<file path="src/rtl/if_id_fetch.sv">
// if_id_fetch: LEGv8 instruction-fetch stage with the IF/ID pipeline register.
// Owns the PC, requests instructions from imem, and fills IF/ID with either a
// fetched instruction or a NOP bubble (boot, memory wait, redirect).
// Optional macro IF_ID_PERF_CNT_EN adds saturating fetch/bubble counters.
module if_id_fetch #(
  parameter int unsigned       ADDR_W    = 64,
  parameter logic [ADDR_W-1:0] RESET_PC  = '0,
  parameter logic [31:0]       NOP_INSTR = 32'h910003FF
) (
  input  logic              clk,
  input  logic              reset,
  input  logic              stall,
  input  logic              redirect_valid,
  input  logic [ADDR_W-1:0] redirect_target,
  output logic              imem_req,
  output logic [ADDR_W-1:0] imem_addr,
  input  logic              imem_ready,
  input  logic [31:0]       imem_rdata,
  output logic              if_id_valid,
  output logic [31:0]       if_id_instr,
  output logic [ADDR_W-1:0] if_id_pc,
  output logic [ADDR_W-1:0] if_id_pc_plus4,
  output logic [10:0]       opcode
`ifdef IF_ID_PERF_CNT_EN
  ,
  output logic [31:0]       perf_fetched,
  output logic [31:0]       perf_bubbles
`endif
);

  typedef enum logic [1:0] {BOOT, RUN, MISS} state_t;

  state_t            state_q, state_d;
  logic [ADDR_W-1:0] pc_q, pc_d;
  logic              valid_q, valid_d;
  logic [31:0]       instr_q, instr_d;
  logic [ADDR_W-1:0] ifpc_q, ifpc_d;
  logic [ADDR_W-1:0] ifpc4_q, ifpc4_d;
  logic              load_instr;   // a real instruction is latched this cycle
  logic              load_bubble;  // a bubble is latched this cycle

  // State register, PC and IF/ID pipeline register
  always_ff @(posedge clk or posedge reset) begin
    if (reset) begin
      state_q <= BOOT;
      pc_q    <= RESET_PC;
      valid_q <= 1'b0;
      instr_q <= NOP_INSTR;
      ifpc_q  <= '0;
      ifpc4_q <= '0;
    end else begin
      state_q <= state_d;
      pc_q    <= pc_d;
      valid_q <= valid_d;
      instr_q <= instr_d;
      ifpc_q  <= ifpc_d;
      ifpc4_q <= ifpc4_d;
    end
  end

  // Next-state and IF/ID update; priority redirect > stall > imem_ready.
  // A bubble leaves if_id_pc/pc_plus4 untouched since they are only
  // meaningful while if_id_valid is set.
  always_comb begin
    state_d     = state_q;
    pc_d        = pc_q;
    valid_d     = valid_q;
    instr_d     = instr_q;
    ifpc_d      = ifpc_q;
    ifpc4_d     = ifpc4_q;
    load_instr  = 1'b0;
    load_bubble = 1'b0;
    if (redirect_valid) begin
      // Redirect from any state; returned data this cycle is dropped
      pc_d        = {redirect_target[ADDR_W-1:2], 2'b00};
      load_bubble = 1'b1;
      state_d     = RUN;
    end else if (state_q == BOOT) begin
      // No request was issued while booting, so always one bubble
      load_bubble = 1'b1;
      state_d     = RUN;
    end else if (stall) begin
      // Hold everything; the same PC is refetched once the stall drops
      state_d = state_q;
    end else if (imem_ready) begin
      load_instr = 1'b1;
      pc_d       = pc_q + ADDR_W'(4);
      state_d    = RUN;
    end else begin
      load_bubble = 1'b1;
      state_d     = MISS;
    end

    if (load_instr) begin
      valid_d = 1'b1;
      instr_d = imem_rdata;
      ifpc_d  = pc_q;
      ifpc4_d = pc_q + ADDR_W'(4);
    end else if (load_bubble) begin
      valid_d = 1'b0;
      instr_d = NOP_INSTR;
    end
  end

  assign imem_req       = (state_q != BOOT);
  assign imem_addr      = pc_q;
  assign if_id_valid    = valid_q;
  assign if_id_instr    = instr_q;
  assign if_id_pc       = ifpc_q;
  assign if_id_pc_plus4 = ifpc4_q;
  assign opcode         = instr_q[31:21];

`ifdef IF_ID_PERF_CNT_EN
  logic [31:0] fetched_q, fetched_d;
  logic [31:0] bubbles_q, bubbles_d;

  // Saturating counters for latched instructions and latched bubbles
  always_comb begin
    fetched_d = fetched_q;
    bubbles_d = bubbles_q;
    if (load_instr && (fetched_q != 32'hFFFF_FFFF)) fetched_d = fetched_q + 32'd1;
    if (load_bubble && (bubbles_q != 32'hFFFF_FFFF)) bubbles_d = bubbles_q + 32'd1;
  end

  // Counter registers, cleared on reset
  always_ff @(posedge clk or posedge reset) begin
    if (reset) begin
      fetched_q <= '0;
      bubbles_q <= '0;
    end else begin
      fetched_q <= fetched_d;
      bubbles_q <= bubbles_d;
    end
  end

  assign perf_fetched = fetched_q;
  assign perf_bubbles = bubbles_q;
`endif

endmodule

</file>
<file path="config.mk">
export PLATFORM = ihp-sg13g2
export DESIGN_NAME = if_id_fetch
export DESIGN_NICKNAME = d
export VERILOG_FILES = /design/src/rtl/if_id_fetch.sv
export SDC_FILE = /design/constraint.sdc
export NUM_CORES = 1
export LEC_CHECK = 0
export ABC_AREA = 1
export BUFFER_PORTS_ARGS = -buffer_cell sg13g2_buf_4
export CAP_MARGIN = 20
export CORE_AREA = 20 20 209 212
export CTS_BUF_LIST = sg13g2_buf_16
export DETAILED_ROUTE_END_ITERATION = 8
export DIE_AREA = 0 0 229 232
export MAX_ROUTING_LAYER = Metal4
export PLACE_DENSITY_LB_ADDON = 0.08
export REMOVE_ABC_BUFFERS = 1
export SLEW_MARGIN = 5
export SYNTH_ARGS = -nofsm -noshare
export SYNTH_HDL_FRONTEND = slang
export SYNTH_SLANG_ARGS = --single-unit
</file>
<file path="constraint.sdc">
create_clock -name clk -period 9.7 [get_ports clk]
set_input_delay 1.94 -clock clk [delete_from_list [all_inputs] [get_ports clk]]
set_output_delay 1.94 -clock clk [all_outputs]
set_load 0.05 [all_outputs]
</file>
* After elaboration in Yosys (flattened, before gate mapping) *
Index checks and enable logic that the tools add are counted.
Widths: inputs -> output; s select.

word-level totals
  register bits after elaboration = 227
  latch bits = 0
  bits in writable memories = 0
  ROM bits = 0
  output and inout bits = 237
  memories = 0

operators by class
  add/sub/neg operators = 1
  multiply operators = 0
  div/mod/pow operators = 0
  order comparisons = 0
  eq/ne operators = 3
  shift-type cells = 0
  mux-type cells = 20
  bitwise logic cells = 0
  reductions and logical operators = 5

operators by type and width
  cell                   count
  $mux 64                4
  $add 64x3->64 const B  1
  $mux 32                2
  $mux 1                 10
  $mux 2                 4
  $reduce_bool 2->1      3
  $ne 3x1->1 const B     1
  $reduce_and 3->1       1
  $logic_not 2->1        1
  $ne 2x1->1 const B     1
  $ne 2x2->1 const B     1

* Logic depth before layout (Yosys ltp) *
Gate-level depths: netlist of run 1.

  depth in word-level cells = 6
  mapped depth = 19
  depth with buffers taken out = 18

* Least setup slack after synthesis of run 1 *
Ideal clock, no wire load.

  kind = reg2reg
  start = reg pc_q[2], in the netlist imem_addr[2]
  end = reg pc_q[58], in the netlist imem_addr[58]
  setup time = 0.119 ns
  arrival time = 2.808 ns
  path slack = 6.773 ns
  stages on the path, launching flop included = 20
  buffers on the path = 2
  clock period less this slack = 2.927 ns
  cell sequence = dfrbpq_1 nand3_1 nor3_2 nand4_1 nor3_2 nand4_1 nor3_2 nand4_1 buf_4 nor3_2 nand4_1 nor3_2 nand3_1 buf_2 nor2_2 nand2b_1 nor3_1 xnor2_1 nand2_1 nand2_1

between the ends
  cells in the longest elaborated chain, start to end = 5

RTL lines
  what                    RTL line  RTL
  start, declared         34        logic [ADDR_W-1:0] pc_q, pc_d;
  start signal, assigned  53        pc_q <= pc_d;
  $add 64x3->64           87        pc_d = pc_q + ADDR_W'(4);
  $mux 64                 85        end else if (imem_ready) begin
  $mux 64                 82        end else if (stall) begin
  $mux 64                 78        end else if (state_q == BOOT) begin
  $mux 64                 73        if (redirect_valid) begin

No other way between the ends. The select of a mux whose other input is x is not followed.
A chain may end at the register's enable or synchronous reset.

* Final worst setup path of run 1 *
Ends and elaborated chain as after synthesis.

==> results of run 1 <==
-- worst paths after layout --
kind | startpoint | end | slack, ns | depth (start not counted)
setup / recovery | imem_addr[2]$_DFFE_PP0P_ | imem_addr[58]$_DFFE_PP0P_ | 5.73 | 17
hold / removal | if_id_pc[15]$_DFFE_PP0P_ | if_id_pc[15]$_DFFE_PP0P_ | 0.29 | 2
min in group asynchronous | reset | if_id_instr[14]$_DFFE_PP0P_ | 2.14 | 3
hold reg to reg | if_id_pc[15]$_DFFE_PP0P_ | if_id_pc[15]$_DFFE_PP0P_ | 0.29 | 2
setup reg to reg | imem_addr[2]$_DFFE_PP0P_ | imem_addr[58]$_DFFE_PP0P_ | 5.73 | 17
max in group asynchronous | reset | if_id_pc_plus4[40]$_DFFE_PP0P_ | 6.39 | 8
-- per-layer routing --
metal | global-route usage | part of all wire
Metal2 | 0.248 | 0.50
Metal5 | - | 0
Metal3 | 0.184 | 0.49
Metal4 | 0.000652 | 0.012
-- kinds of logic (layout without fill, tap and decap cells) --
logic type             Yosys count  in the layout  synth area share
AND/OR/NAND/NOR                427            427             0.194
flip-flops                     221            221             0.607
multiplexers                     4              4           0.00407
buffers and inverters          246            639            0.0835
other                            1              6          0.000407
AO/OA/AOI/OAI                  207            207             0.108
XOR/XNOR                         4              4           0.00325
-- metrics by stage --
| step | instances | hold slack (ns) |
|---|---|---|
| after floorplan | 1046 | 0.268 |
| after global placement | 1474 | 0.279 |
| after detailed placement | 1474 | 0.284 |
| after CTS | 1508 | 0.292 |
| after global routing | 1508 | 0.302 |
| final | 1508 | 0.287 |
-- area by class of cell --
type                       count  area share
sequential                   221       0.444
multi-input combinational    642       0.226
timing repair buffer         428       0.226
clock buffer                  33      0.0614
inverter                     177      0.0399
tie                            6     0.00179
clock inverter                 1    0.000447
-- cells in the final DEF, fill, tap and decap left out --
master / count
nor2_1: 18
inv_4: 1
nand2_1: 263
buf_4: 329
nand3b_1: 5
nand3_1: 93
o21ai_1: 168
inv_1: 172
mux2_1: 4
buf_1: 99
buf_16: 33
nand2_2: 1
tielo: 6
nor2_2: 2
nor3_2: 6
nand4_1: 10
nor4_1: 7
a22oi_1: 12
dfrbpq_1: 221
a21oi_1: 21
and2_1: 1
a21o_1: 6
xnor2_1: 4
nor3_1: 16
and3_1: 1
inv_2: 5
nand2b_1: 4
-- registers in the layout, summed over array words and instances, names as in the netlist --
name            flops
if_id_valid         1
if_id_pc           62
state_q             2
if_id_pc_plus4     62
imem_addr          62
if_id_instr        32
-- worst max-delay path, stage by stage (launching register included) --
cell,delay [ns]
dfrbpq_1,0.23
nand3_1,0.20
nor3_2,0.16
nand4_1,0.29
nor3_2,0.25
nand4_1,0.32
nor3_2,0.19
nand4_1,0.39
nor3_2,0.23
nand4_1,0.29
nor3_2,0.27
nand3_1,0.28
nor2_2,0.16
nand2b_1,0.16
nor3_1,0.15
xnor2_1,0.12
nand2_1,0.10
nand2_1,0.05
-- power by group --
part           switching [mW]  internal (mW)  total, mW
sequential             0.0637           1.41       1.47
clock                   0.259          0.496      0.755
combinational           0.379          0.204      0.584
==> impl_results.md, run 1 <==
- Status: finished, final reports clean
- Post-synthesis sequential element count: 221
- Postcts setup bufs: 0
- Reg clk slew, reported paths: around 0.020 ns
- Initial antenna violation count: 0
- Mapped Avg Cell Area: around 16 um^2
- Worst Slack Setup Final: between 5 and 6 ns
- Cell area after layout: 0.0244 mm^2
- Final hold violation count: 0
- Top-count cell post-synth: nand2_1
- CP Data Required Time: around 9.8 ns
- Largest net degree at the start of global routing: 9
- Worst hold path class: flop to flop
- Multi-input logic area: 0.00552 mm^2
- Critical Path AT: around 4 ns
- Critical path peak fanout: 6
- Cts hold-fix bufs: 0
- Max-fanout violation count: 0
- Die H: about 230 um
- Mapped Area: 0.0178 mm^2
- First-pass GRT wire length: around 66000 um
- Leading register cell type out of synthesis: dfrbpq_1
- Vias: roughly 8500
- GRT Residual Overflow: 0
- RSZ-0062 raised after global routing: no
- Clk root buf: buf_16
- Yosys top cell area share: 0.607
- DRC: 0
- Worst vdd ir: ~3600 uV
- Dpl cell area: around 0.023 mm^2
- CTS Buf Count: 33
- Iteration-0 DRC Markers: approximately 380
- Fillers: between 1500 and 2000
- Core Area: roughly 0.036 mm^2
- F_max: about 0.25 GHz
- Full die area: 0.0531 mm^2
- Clk_skew: about 0.0094 ns
- TritonCTS clock tree: built
- Power density cells: around 120 mW/mm^2
- Wire per inst: between 20 and 30 um
- Placement Setup Slack: 5.80 ns
- Vias in the first global route: just over 9000
- Final setup TNS: 0 ns
- Share of cells above drive strength 1: 0.250
- Most area-consuming cells after synthesis: dfrbpq_1 (61%), nand2_1 (11%), o21ai_1 (8.5%), inv_1 (5.2%), nand3_1 (4.7%)
- Pwr Total: around 2.8 mW
- Slew @ Worst Pin: 0.404 ns
- IO buf count: between 300 and 400
- Initial Utilization: 0.500
- Max Transition Viols Final: 0
- Die width: 229 um
- P_leak: 903 nW
- # Taps: 0
- Sink Count: roughly 220
- Wire length on Metal2: 22000 um
- FP Rows: 50
- Register area: about 0.011 mm^2
- Metal3 Wirelength: approximately 21000 um
- ANT cells: 0
- I/O pins: roughly 340
- First-pass detailed-route iteration total: 4
- Area Growth Syn to Fin: 36.6%
- Post-synthesis cell type count: 26
- Final nets: 1610
- Rel. slew slack: 0.839
- Final Critical Period: ~4.0 ns
- Worst setup SP type: flop
- Synth area leader: dfrbpq_1
- Final Core Density: 0.683
- Final wirelength: approximately 44000 um
- MaxCap Viol Count: 0
- Metal4 wire len: a little over 500 um
- PostCTS Resize Cnt: 0
- Final setup viols: 0
- Cells after Synth: 1110
- Routed Antenna Nets: 0
- Seq/Total Area, Yosys: 0.607
- Worst skew pair latency: roughly 0.25 ns
- Routability cong.: just over 0.7
- Vias per std cell: 5.66
- Fin crit share: 0.409
- # H-tree levels: 2
- Endpoint class of the critical path: flop
- Dpl hpwl: between 30000 and 40000 um
- Post-synth top cells: nand2_1 (263), dfrbpq_1 (221), inv_1 (172)
- CTS Buffer Depth: 3
- Ys Warns: 1
- GRT Total Usage: 0.147
- Crit Path Class: flop to flop
(Power assumes the default switching activity.)
==> run 2: changes to the inputs <==
Clock period 9.7 ns to 3.7 ns, I/O delays scaled along.
==> impl_results.md, run 2 (synthesis gave the netlist of run 1 again) <==
- Status: finished, final reports clean (unchanged)
- CTS Buffer Depth: 3 (unchanged)
- Busiest grt layer: Metal2 (unchanged)
- Hold path cells: 2 (unchanged)
- Metal2 Usage GRT: 0.242 (was 0.248)
- Critical path peak fanout: 6 (unchanged)
- Critical Path AT: 3.50 ns (was 4.09 ns)
- Slew @ Worst Pin: 0.341 ns (was 0.404 ns)
- Core Area: 0.0357 mm^2 (unchanged)
- Vias: 8555 (was 8532)
- Dpl cell area: 0.0229 mm^2 (about the same)
- DRC: 0 (unchanged)
- P_leak: 894 nW (was 903 nW)
- Commonest non-fill, non-tap cell in the layout: buf_4 (unchanged)
- CTS Buf Count: 33 (unchanged)
- Iteration-0 DRC Markers: 364 (was 379)
- Crit Path Class: flop to flop (unchanged)
- Routability cong.: 0.717 (was 0.710)
- Final setup viols: 0 (unchanged)
- Clk_skew: 0.00528 ns (was 0.00941 ns)
- Max Transition Viols Final: 0 (unchanged)
- Reg clk slew, reported paths: 0.02 ns (about the same)
- Final Critical Period: 3.37 ns (was 3.97 ns)
- Largest net degree at the start of global routing: 9 (unchanged)
- Endpoint class of the critical path: flop (unchanged)
- Initial antenna violation count: 0 (unchanged)
- Vias per std cell: 5.64 (was 5.66)
- First-pass GRT wire length: 65200 um (was 65600 um)
- Final nets: 1619 (was 1610)
- Worst skew pair latency: 0.25 ns (about the same)
- Final wirelength: 43800 um (was 43900 um)
- # H-tree levels: 2 (unchanged)
- Worst setup SP type: flop (unchanged)
- Share of cells above drive strength 1: 0.252 (was 0.250)
- F_max: 0.297 GHz (was 0.252 GHz)
- GRT Residual Overflow: 0 (unchanged)
- I/O pins: 338 (unchanged)
- Non-filler cells, final: 1517 (was 1508)
- Max-fanout violation count: 0 (unchanged)
- Reg2reg path depth: 21 (was 17)
- Routed Antenna Nets: 0 (unchanged)
- ANT cells: 0 (unchanged)
- First-pass detailed-route iteration total: 4 (unchanged)
- MaxCap Viol Count: 0 (unchanged)
- Cell area after layout: 0.0245 mm^2 (was 0.0244 mm^2)
- Worst hold path class: flop to flop (unchanged)
- Initial Utilization: 0.500 (unchanged)
- Vias in the first global route: 9072 (was 9052)
- Die width: 229 um (unchanged)
- GRT Total Usage: 0.146 (was 0.147)
- IO buf count: 329 (unchanged)
- Sink Count: 221 (unchanged)
- Area Growth Syn to Fin: 37.1% (was 36.6%)
- Wire per inst: 28.8 um (was 29.1 um)
- Power density cells: 301 mW/mm^2 (was 115 mW/mm^2)
- Final hold violation count: 0 (unchanged)
- Clk root buf: buf_16 (unchanged)
- # Taps: 0 (unchanged)
- Worst vdd ir: 7130 uV (was 3620 uV)
- Grt Metal3 use: 0.184 (about the same)
- FP Rows: 50 (unchanged)
- Dpl hpwl: 35700 um (was 35900 um)
- Full die area: 0.0531 mm^2 (unchanged)
- TritonCTS clock tree: built (unchanged)
- Post-placement cell count: 1477 (was 1474)
- Most frequent cells in the layout: buf_4 (332), nand2_1 (263), dfrbpq_1 (221) (was buf_4 (329), nand2_1 (263), dfrbpq_1 (221))
- Die H: 232 um (unchanged)
- Rel. slew slack: 0.864 (was 0.839)
- Pwr Total: 7.35 mW (was 2.81 mW)
- CP Data Required Time: 3.83 ns (was 9.83 ns)
- GR Util Metal4: 0.00220 (was 0.000652)
- Fin crit share: 0.911 (was 0.409)
## run 2: changes by cell type in the layout (fill, tap and decap cells not counted)
cell   change
buf_4      +3
buf_1      +3
buf_2      +3
## run 2: worst max-delay path, cell delays in order (launching register included)
cell and delay, ns:
dfrbpq_1 0.23, nand3_1 0.19, nor3_2 0.18, nand4_1 0.27, nor3_2 0.21, nand4_1 0.20
buf_2 0.13, nor3_2 0.14, nand4_1 0.16, buf_4 0.11, nor3_2 0.13, nand4_1 0.14
buf_4 0.11, nor3_2 0.18, nand3_1 0.13, buf_4 0.11, nor2_2 0.09, nand2b_1 0.16
nor3_1 0.14, xnor2_1 0.12, nand2_1 0.08, nand2_1 0.04
## run 2: per-stage QoR
stage                     setup slack [ns]  utilization  hold WS (ns)  TNS, ns
final                                0.329        0.686         0.289        0
after global routing               -0.0603        0.686         0.298   -0.309
after CTS                           0.0509        0.684         0.293        0
after detailed placement            0.0672        0.642         0.284        0
after global placement               0.214        0.642         0.280        0
after floorplan                      -2.42            -         0.268  -466.30
## run 2: metal layers
metal / routed length (um) / vias up
Metal1: - / 4534
Metal2: 21700 / 3914
Metal3: 21300 / 107
Metal4: 753 / 0
Metal5: 0 / -
## run 2: layout make-up
| type | count | area (um^2) |
|---|---|---|
| clock inverters | 1 | 10.9 |
| flip-flops and latches | 221 | 10800 |
| tie cells | 6 | 43.5 |
| multi-input cells | 642 | 5520 |
| fillers | 1724 | 11200 |
| inverters | 177 | 973 |
| repair buffers | 437 | 5590 |
| clock buffers | 33 | 1500 |
## run 2: what timing repair did
item / CTS / global route
hold buffers: 0 / 0
setup buffers: 0 / 6
gates resized for setup: 0 / 0
setup endpoints to repair: 0 / 29
## run 2: worst paths after layout
path                            slack (ns)                             to                      from
worst max-delay path                  0.33      imem_addr[58]$_DFFE_PP0P_  imem_addr[3]$_DFFE_PP0P_
max in group asynchronous             1.84       if_id_pc[44]$_DFFE_PP0P_                     reset
min in group asynchronous             0.88  if_id_pc_plus4[5]$_DFFE_PP0P_                     reset
worst max register to register        0.33      imem_addr[58]$_DFFE_PP0P_  imem_addr[3]$_DFFE_PP0P_
worst min-delay path                  0.29       if_id_pc[63]$_DFFE_PP0P_  if_id_pc[63]$_DFFE_PP0P_
worst min register to register        0.29       if_id_pc[63]$_DFFE_PP0P_  if_id_pc[63]$_DFFE_PP0P_
## run 2: where the power goes
part           internal (mW)  total (mW)  switching [mW]
Sequential              3.69        3.86           0.167
Combinational          0.536        1.53           0.992
Clock                   1.30        1.97           0.669
Total                   5.52        7.35            1.83
==> run 3: changes to the inputs <==
Settings changed: MAX_ROUTING_LAYER Metal4 to default.
==> impl_results.md, run 3 (synthesis gave the netlist of run 1 again) <==
- Worst skew pair latency: 0.25 ns (about the same)
- CTS Buffer Depth: 3 (unchanged)
- First-pass GRT wire length: 65200 um (about the same)
- CTS Buf Count: 33 (unchanged)
- I/O pins: 338 (unchanged)
- IO buf count: 329 (unchanged)
- Final wirelength: 43700 um (was 43800 um)
- Worst hold path class: flop to flop (unchanged)
- Die H: 232 um (unchanged)
- Final setup viols: 0 (unchanged)
- Final nets: 1619 (unchanged)
- Wire length on Metal2: 21500 um (was 21700 um)
- CP cell instances: nand3_1 -> nor3_2 -> nand4_1 -> nor3_2 -> nand4_1 -> buf_2 -> nor3_2 -> nand4_1 -> buf_4 -> nor3_2 -> nand4_1 -> buf_4 -> nor3_2 -> nand3_1 -> buf_4 -> nor2_2 -> nand2b_1 -> nor3_1 -> xnor2_1 -> nand2_1 -> nand2_1 (unchanged)
- Clk_skew: 0.00597 ns (was 0.00528 ns)
- Vias: 8539 (was 8555)
- ANT cells: 0 (unchanged)
- DRC: 0 (unchanged)
- Initial Utilization: 0.500 (unchanged)
- Hold worst-path end: if_id_pc[63]$_DFFE_PP0P_ (unchanged)
- Status: finished, final reports clean (unchanged)
- P_leak: 894 nW (unchanged)
- Worst vdd ir: 7130 uV (about the same)
- Reg2reg end: imem_addr[58]$_DFFE_PP0P_ (unchanged)
- TritonCTS clock tree: built (unchanged)
- Initial antenna violation count: 0 (unchanged)
- Pwr Total: 7.36 mW (was 7.35 mW)
- # Taps: 0 (unchanged)
- Metal4 wire len: 830 um (was 753 um)
- Iteration-0 DRC Markers: 359 (was 364)
- Dpl cell area: 0.0229 mm^2 (unchanged)
- Routability cong.: 0.571 (was 0.717)
- Area Growth Syn to Fin: 37.1% (unchanged)
- Sum of buffers and inverters on the critical path: 4 (unchanged)
- Worst setup SP type: flop (unchanged)
- Critical path peak fanout: 6 (unchanged)
- Hold_ws: 0.289 ns (about the same)
- Commonest non-fill, non-tap cell in the layout: buf_4 (unchanged)
- FP Rows: 50 (unchanged)
- Reg clk slew, reported paths: 0.02 ns (about the same)
- Max-fanout violation count: 0 (unchanged)
- Largest net degree at the start of global routing: 9 (unchanged)
- Power density cells: 301 mW/mm^2 (about the same)
- First-pass detailed-route iteration total: 5 (was 4)
- Clk root buf: buf_16 (unchanged)
- Slew @ Worst Pin: 0.341 ns (about the same)
- Worst reg2reg path startpoint: imem_addr[3]$_DFFE_PP0P_ (unchanged)
- Final Core Density: 0.686 (unchanged)
- Cell family with most CP delay: simple AND/OR/NAND/NOR gates (unchanged)
- Routed Antenna Nets: 0 (unchanged)
- Most frequent cells in the layout: buf_4 (332), nand2_1 (263), dfrbpq_1 (221) (unchanged)
- Max Transition Viols Final: 0 (unchanged)
- Critical path depth in cells: 21 (unchanged)
- Metal3 Wirelength: 21400 um (was 21300 um)
- F_max: 0.298 GHz (was 0.297 GHz)
- Cell area after layout: 0.0245 mm^2 (unchanged)
- Core Area: 0.0357 mm^2 (unchanged)
- Critical Path AT: 3.48 ns (was 3.50 ns)
- Dpl hpwl: 35700 um (unchanged)
- Worst reg-to-reg setup slack: 0.35 ns (was 0.33 ns)
- Reg2reg path depth: 21 (unchanged)
- Endpoint class of the critical path: flop (unchanged)
- # H-tree levels: 2 (unchanged)
- Sink Count: 221 (unchanged)
- Crit path top cell by count: nor3_2 (unchanged)
- GRT Residual Overflow: 0 (unchanged)
- Fillers: 1724 (unchanged)
- CP max-delay cell: nand4_1 (unchanged)
- CP Data Required Time: 3.83 ns (about the same)
- Vias in the first global route: 8968 (was 9072)
- Hold wc startpoint: if_id_pc[63]$_DFFE_PP0P_ (unchanged)
- Cts hold-fix bufs: 0 (unchanged)
- Share of cells above drive strength 1: 0.252 (unchanged)
- Critical Path Max Stage Delay: 0.28 ns (was 0.27 ns)
- Final setup TNS: 0 ns (unchanged)
- GRT Total Usage: 0.106 (was 0.146)
- Hold path cells: 2 (unchanged)
- Final hold violation count: 0 (unchanged)
- Die width: 229 um (unchanged)
- Fin crit share: 0.906 (was 0.911)
- MaxCap Viol Count: 0 (unchanged)
- Full die area: 0.0531 mm^2 (unchanged)
- Crit Path Class: flop to flop (unchanged)
- Rel. slew slack: 0.864 (about the same)
- Final Critical Period: 3.35 ns (was 3.37 ns)
- Wire per inst: 28.8 um (about the same)
- Vias per std cell: 5.63 (was 5.64)
## run 3: cell counts in the layout (fill, tap and decap cells not counted)
No cell type changed its count.
## run 3: metal layers
layer   vias to the layer above  GRT usage  share of wire
Metal1                     4539          -              -
Metal2                     3884      0.243           0.49
Metal3                      114      0.184           0.49
Metal4                        2    0.00220          0.019
Metal5                        -          0       0.000046
## run 3: worst reg2reg max path, delay by kind of cell, from the launching register on
kind	cells	stage delay, ns
flip-flops	1	0.23
XOR/XNOR	1	0.12
AND/OR/NAND/NOR	16	2.43
buffers and inverters	4	0.46
## run 3: worst max-delay path by stage
stage | start | to | slack, ns
after global placement | imem_addr[2]$_DFFE_PP0P_ | if_id_pc_plus4[58]$_DFFE_PP0P_ | 0.21
after CTS | imem_addr[3]$_DFFE_PP0P_ | imem_addr[58]$_DFFE_PP0P_ | 0.05
after global routing | imem_addr[2]$_DFFE_PP0P_ | if_id_pc_plus4[58]$_DFFE_PP0P_ | -0.06
final | imem_addr[3]$_DFFE_PP0P_ | imem_addr[58]$_DFFE_PP0P_ | 0.35
after detailed placement | imem_addr[3]$_DFFE_PP0P_ | imem_addr[58]$_DFFE_PP0P_ | 0.07
after floorplan | imem_ready | if_id_pc_plus4[34]$_DFFE_PP0P_ | -2.42
## run 3: area by class of cell
| type | count | area (um^2) | area share |
|---|---|---|---|
| Clock buffer | 33 | 1500 | 0.0612 |
| Clock inverter | 1 | 10.9 | 0.000445 |
| Inverter | 177 | 973 | 0.0398 |
| Multi-Input combinational cell | 642 | 5520 | 0.226 |
| Sequential cell | 221 | 10800 | 0.443 |
| Tie cell | 6 | 43.5 | 0.00178 |
| Timing Repair Buffer | 437 | 5590 | 0.228 |
## run 3: report_power, final
part | switching [mW] | internal (mW) | total [mW]
Combinational | 0.992 | 0.536 | 1.53
Sequential | 0.167 | 3.69 | 3.86
Clock | 0.673 | 1.30 | 1.97
## run 3: what timing repair did
item | CTS | global route
endpoints found under the setup margin | 0 | 29
gates resized for setup | 0 | 0
setup buffers | 0 | 6
## run 3: through the flow
step	std cells	setup slack, ns
6_report	1517	0.348
3_5_place_dp	1477	0.0672
2_1_floorplan	1046	-2.42
5_1_grt	1517	-0.0604
3_3_place_gp	1477	0.214
4_1_cts	1511	0.0509
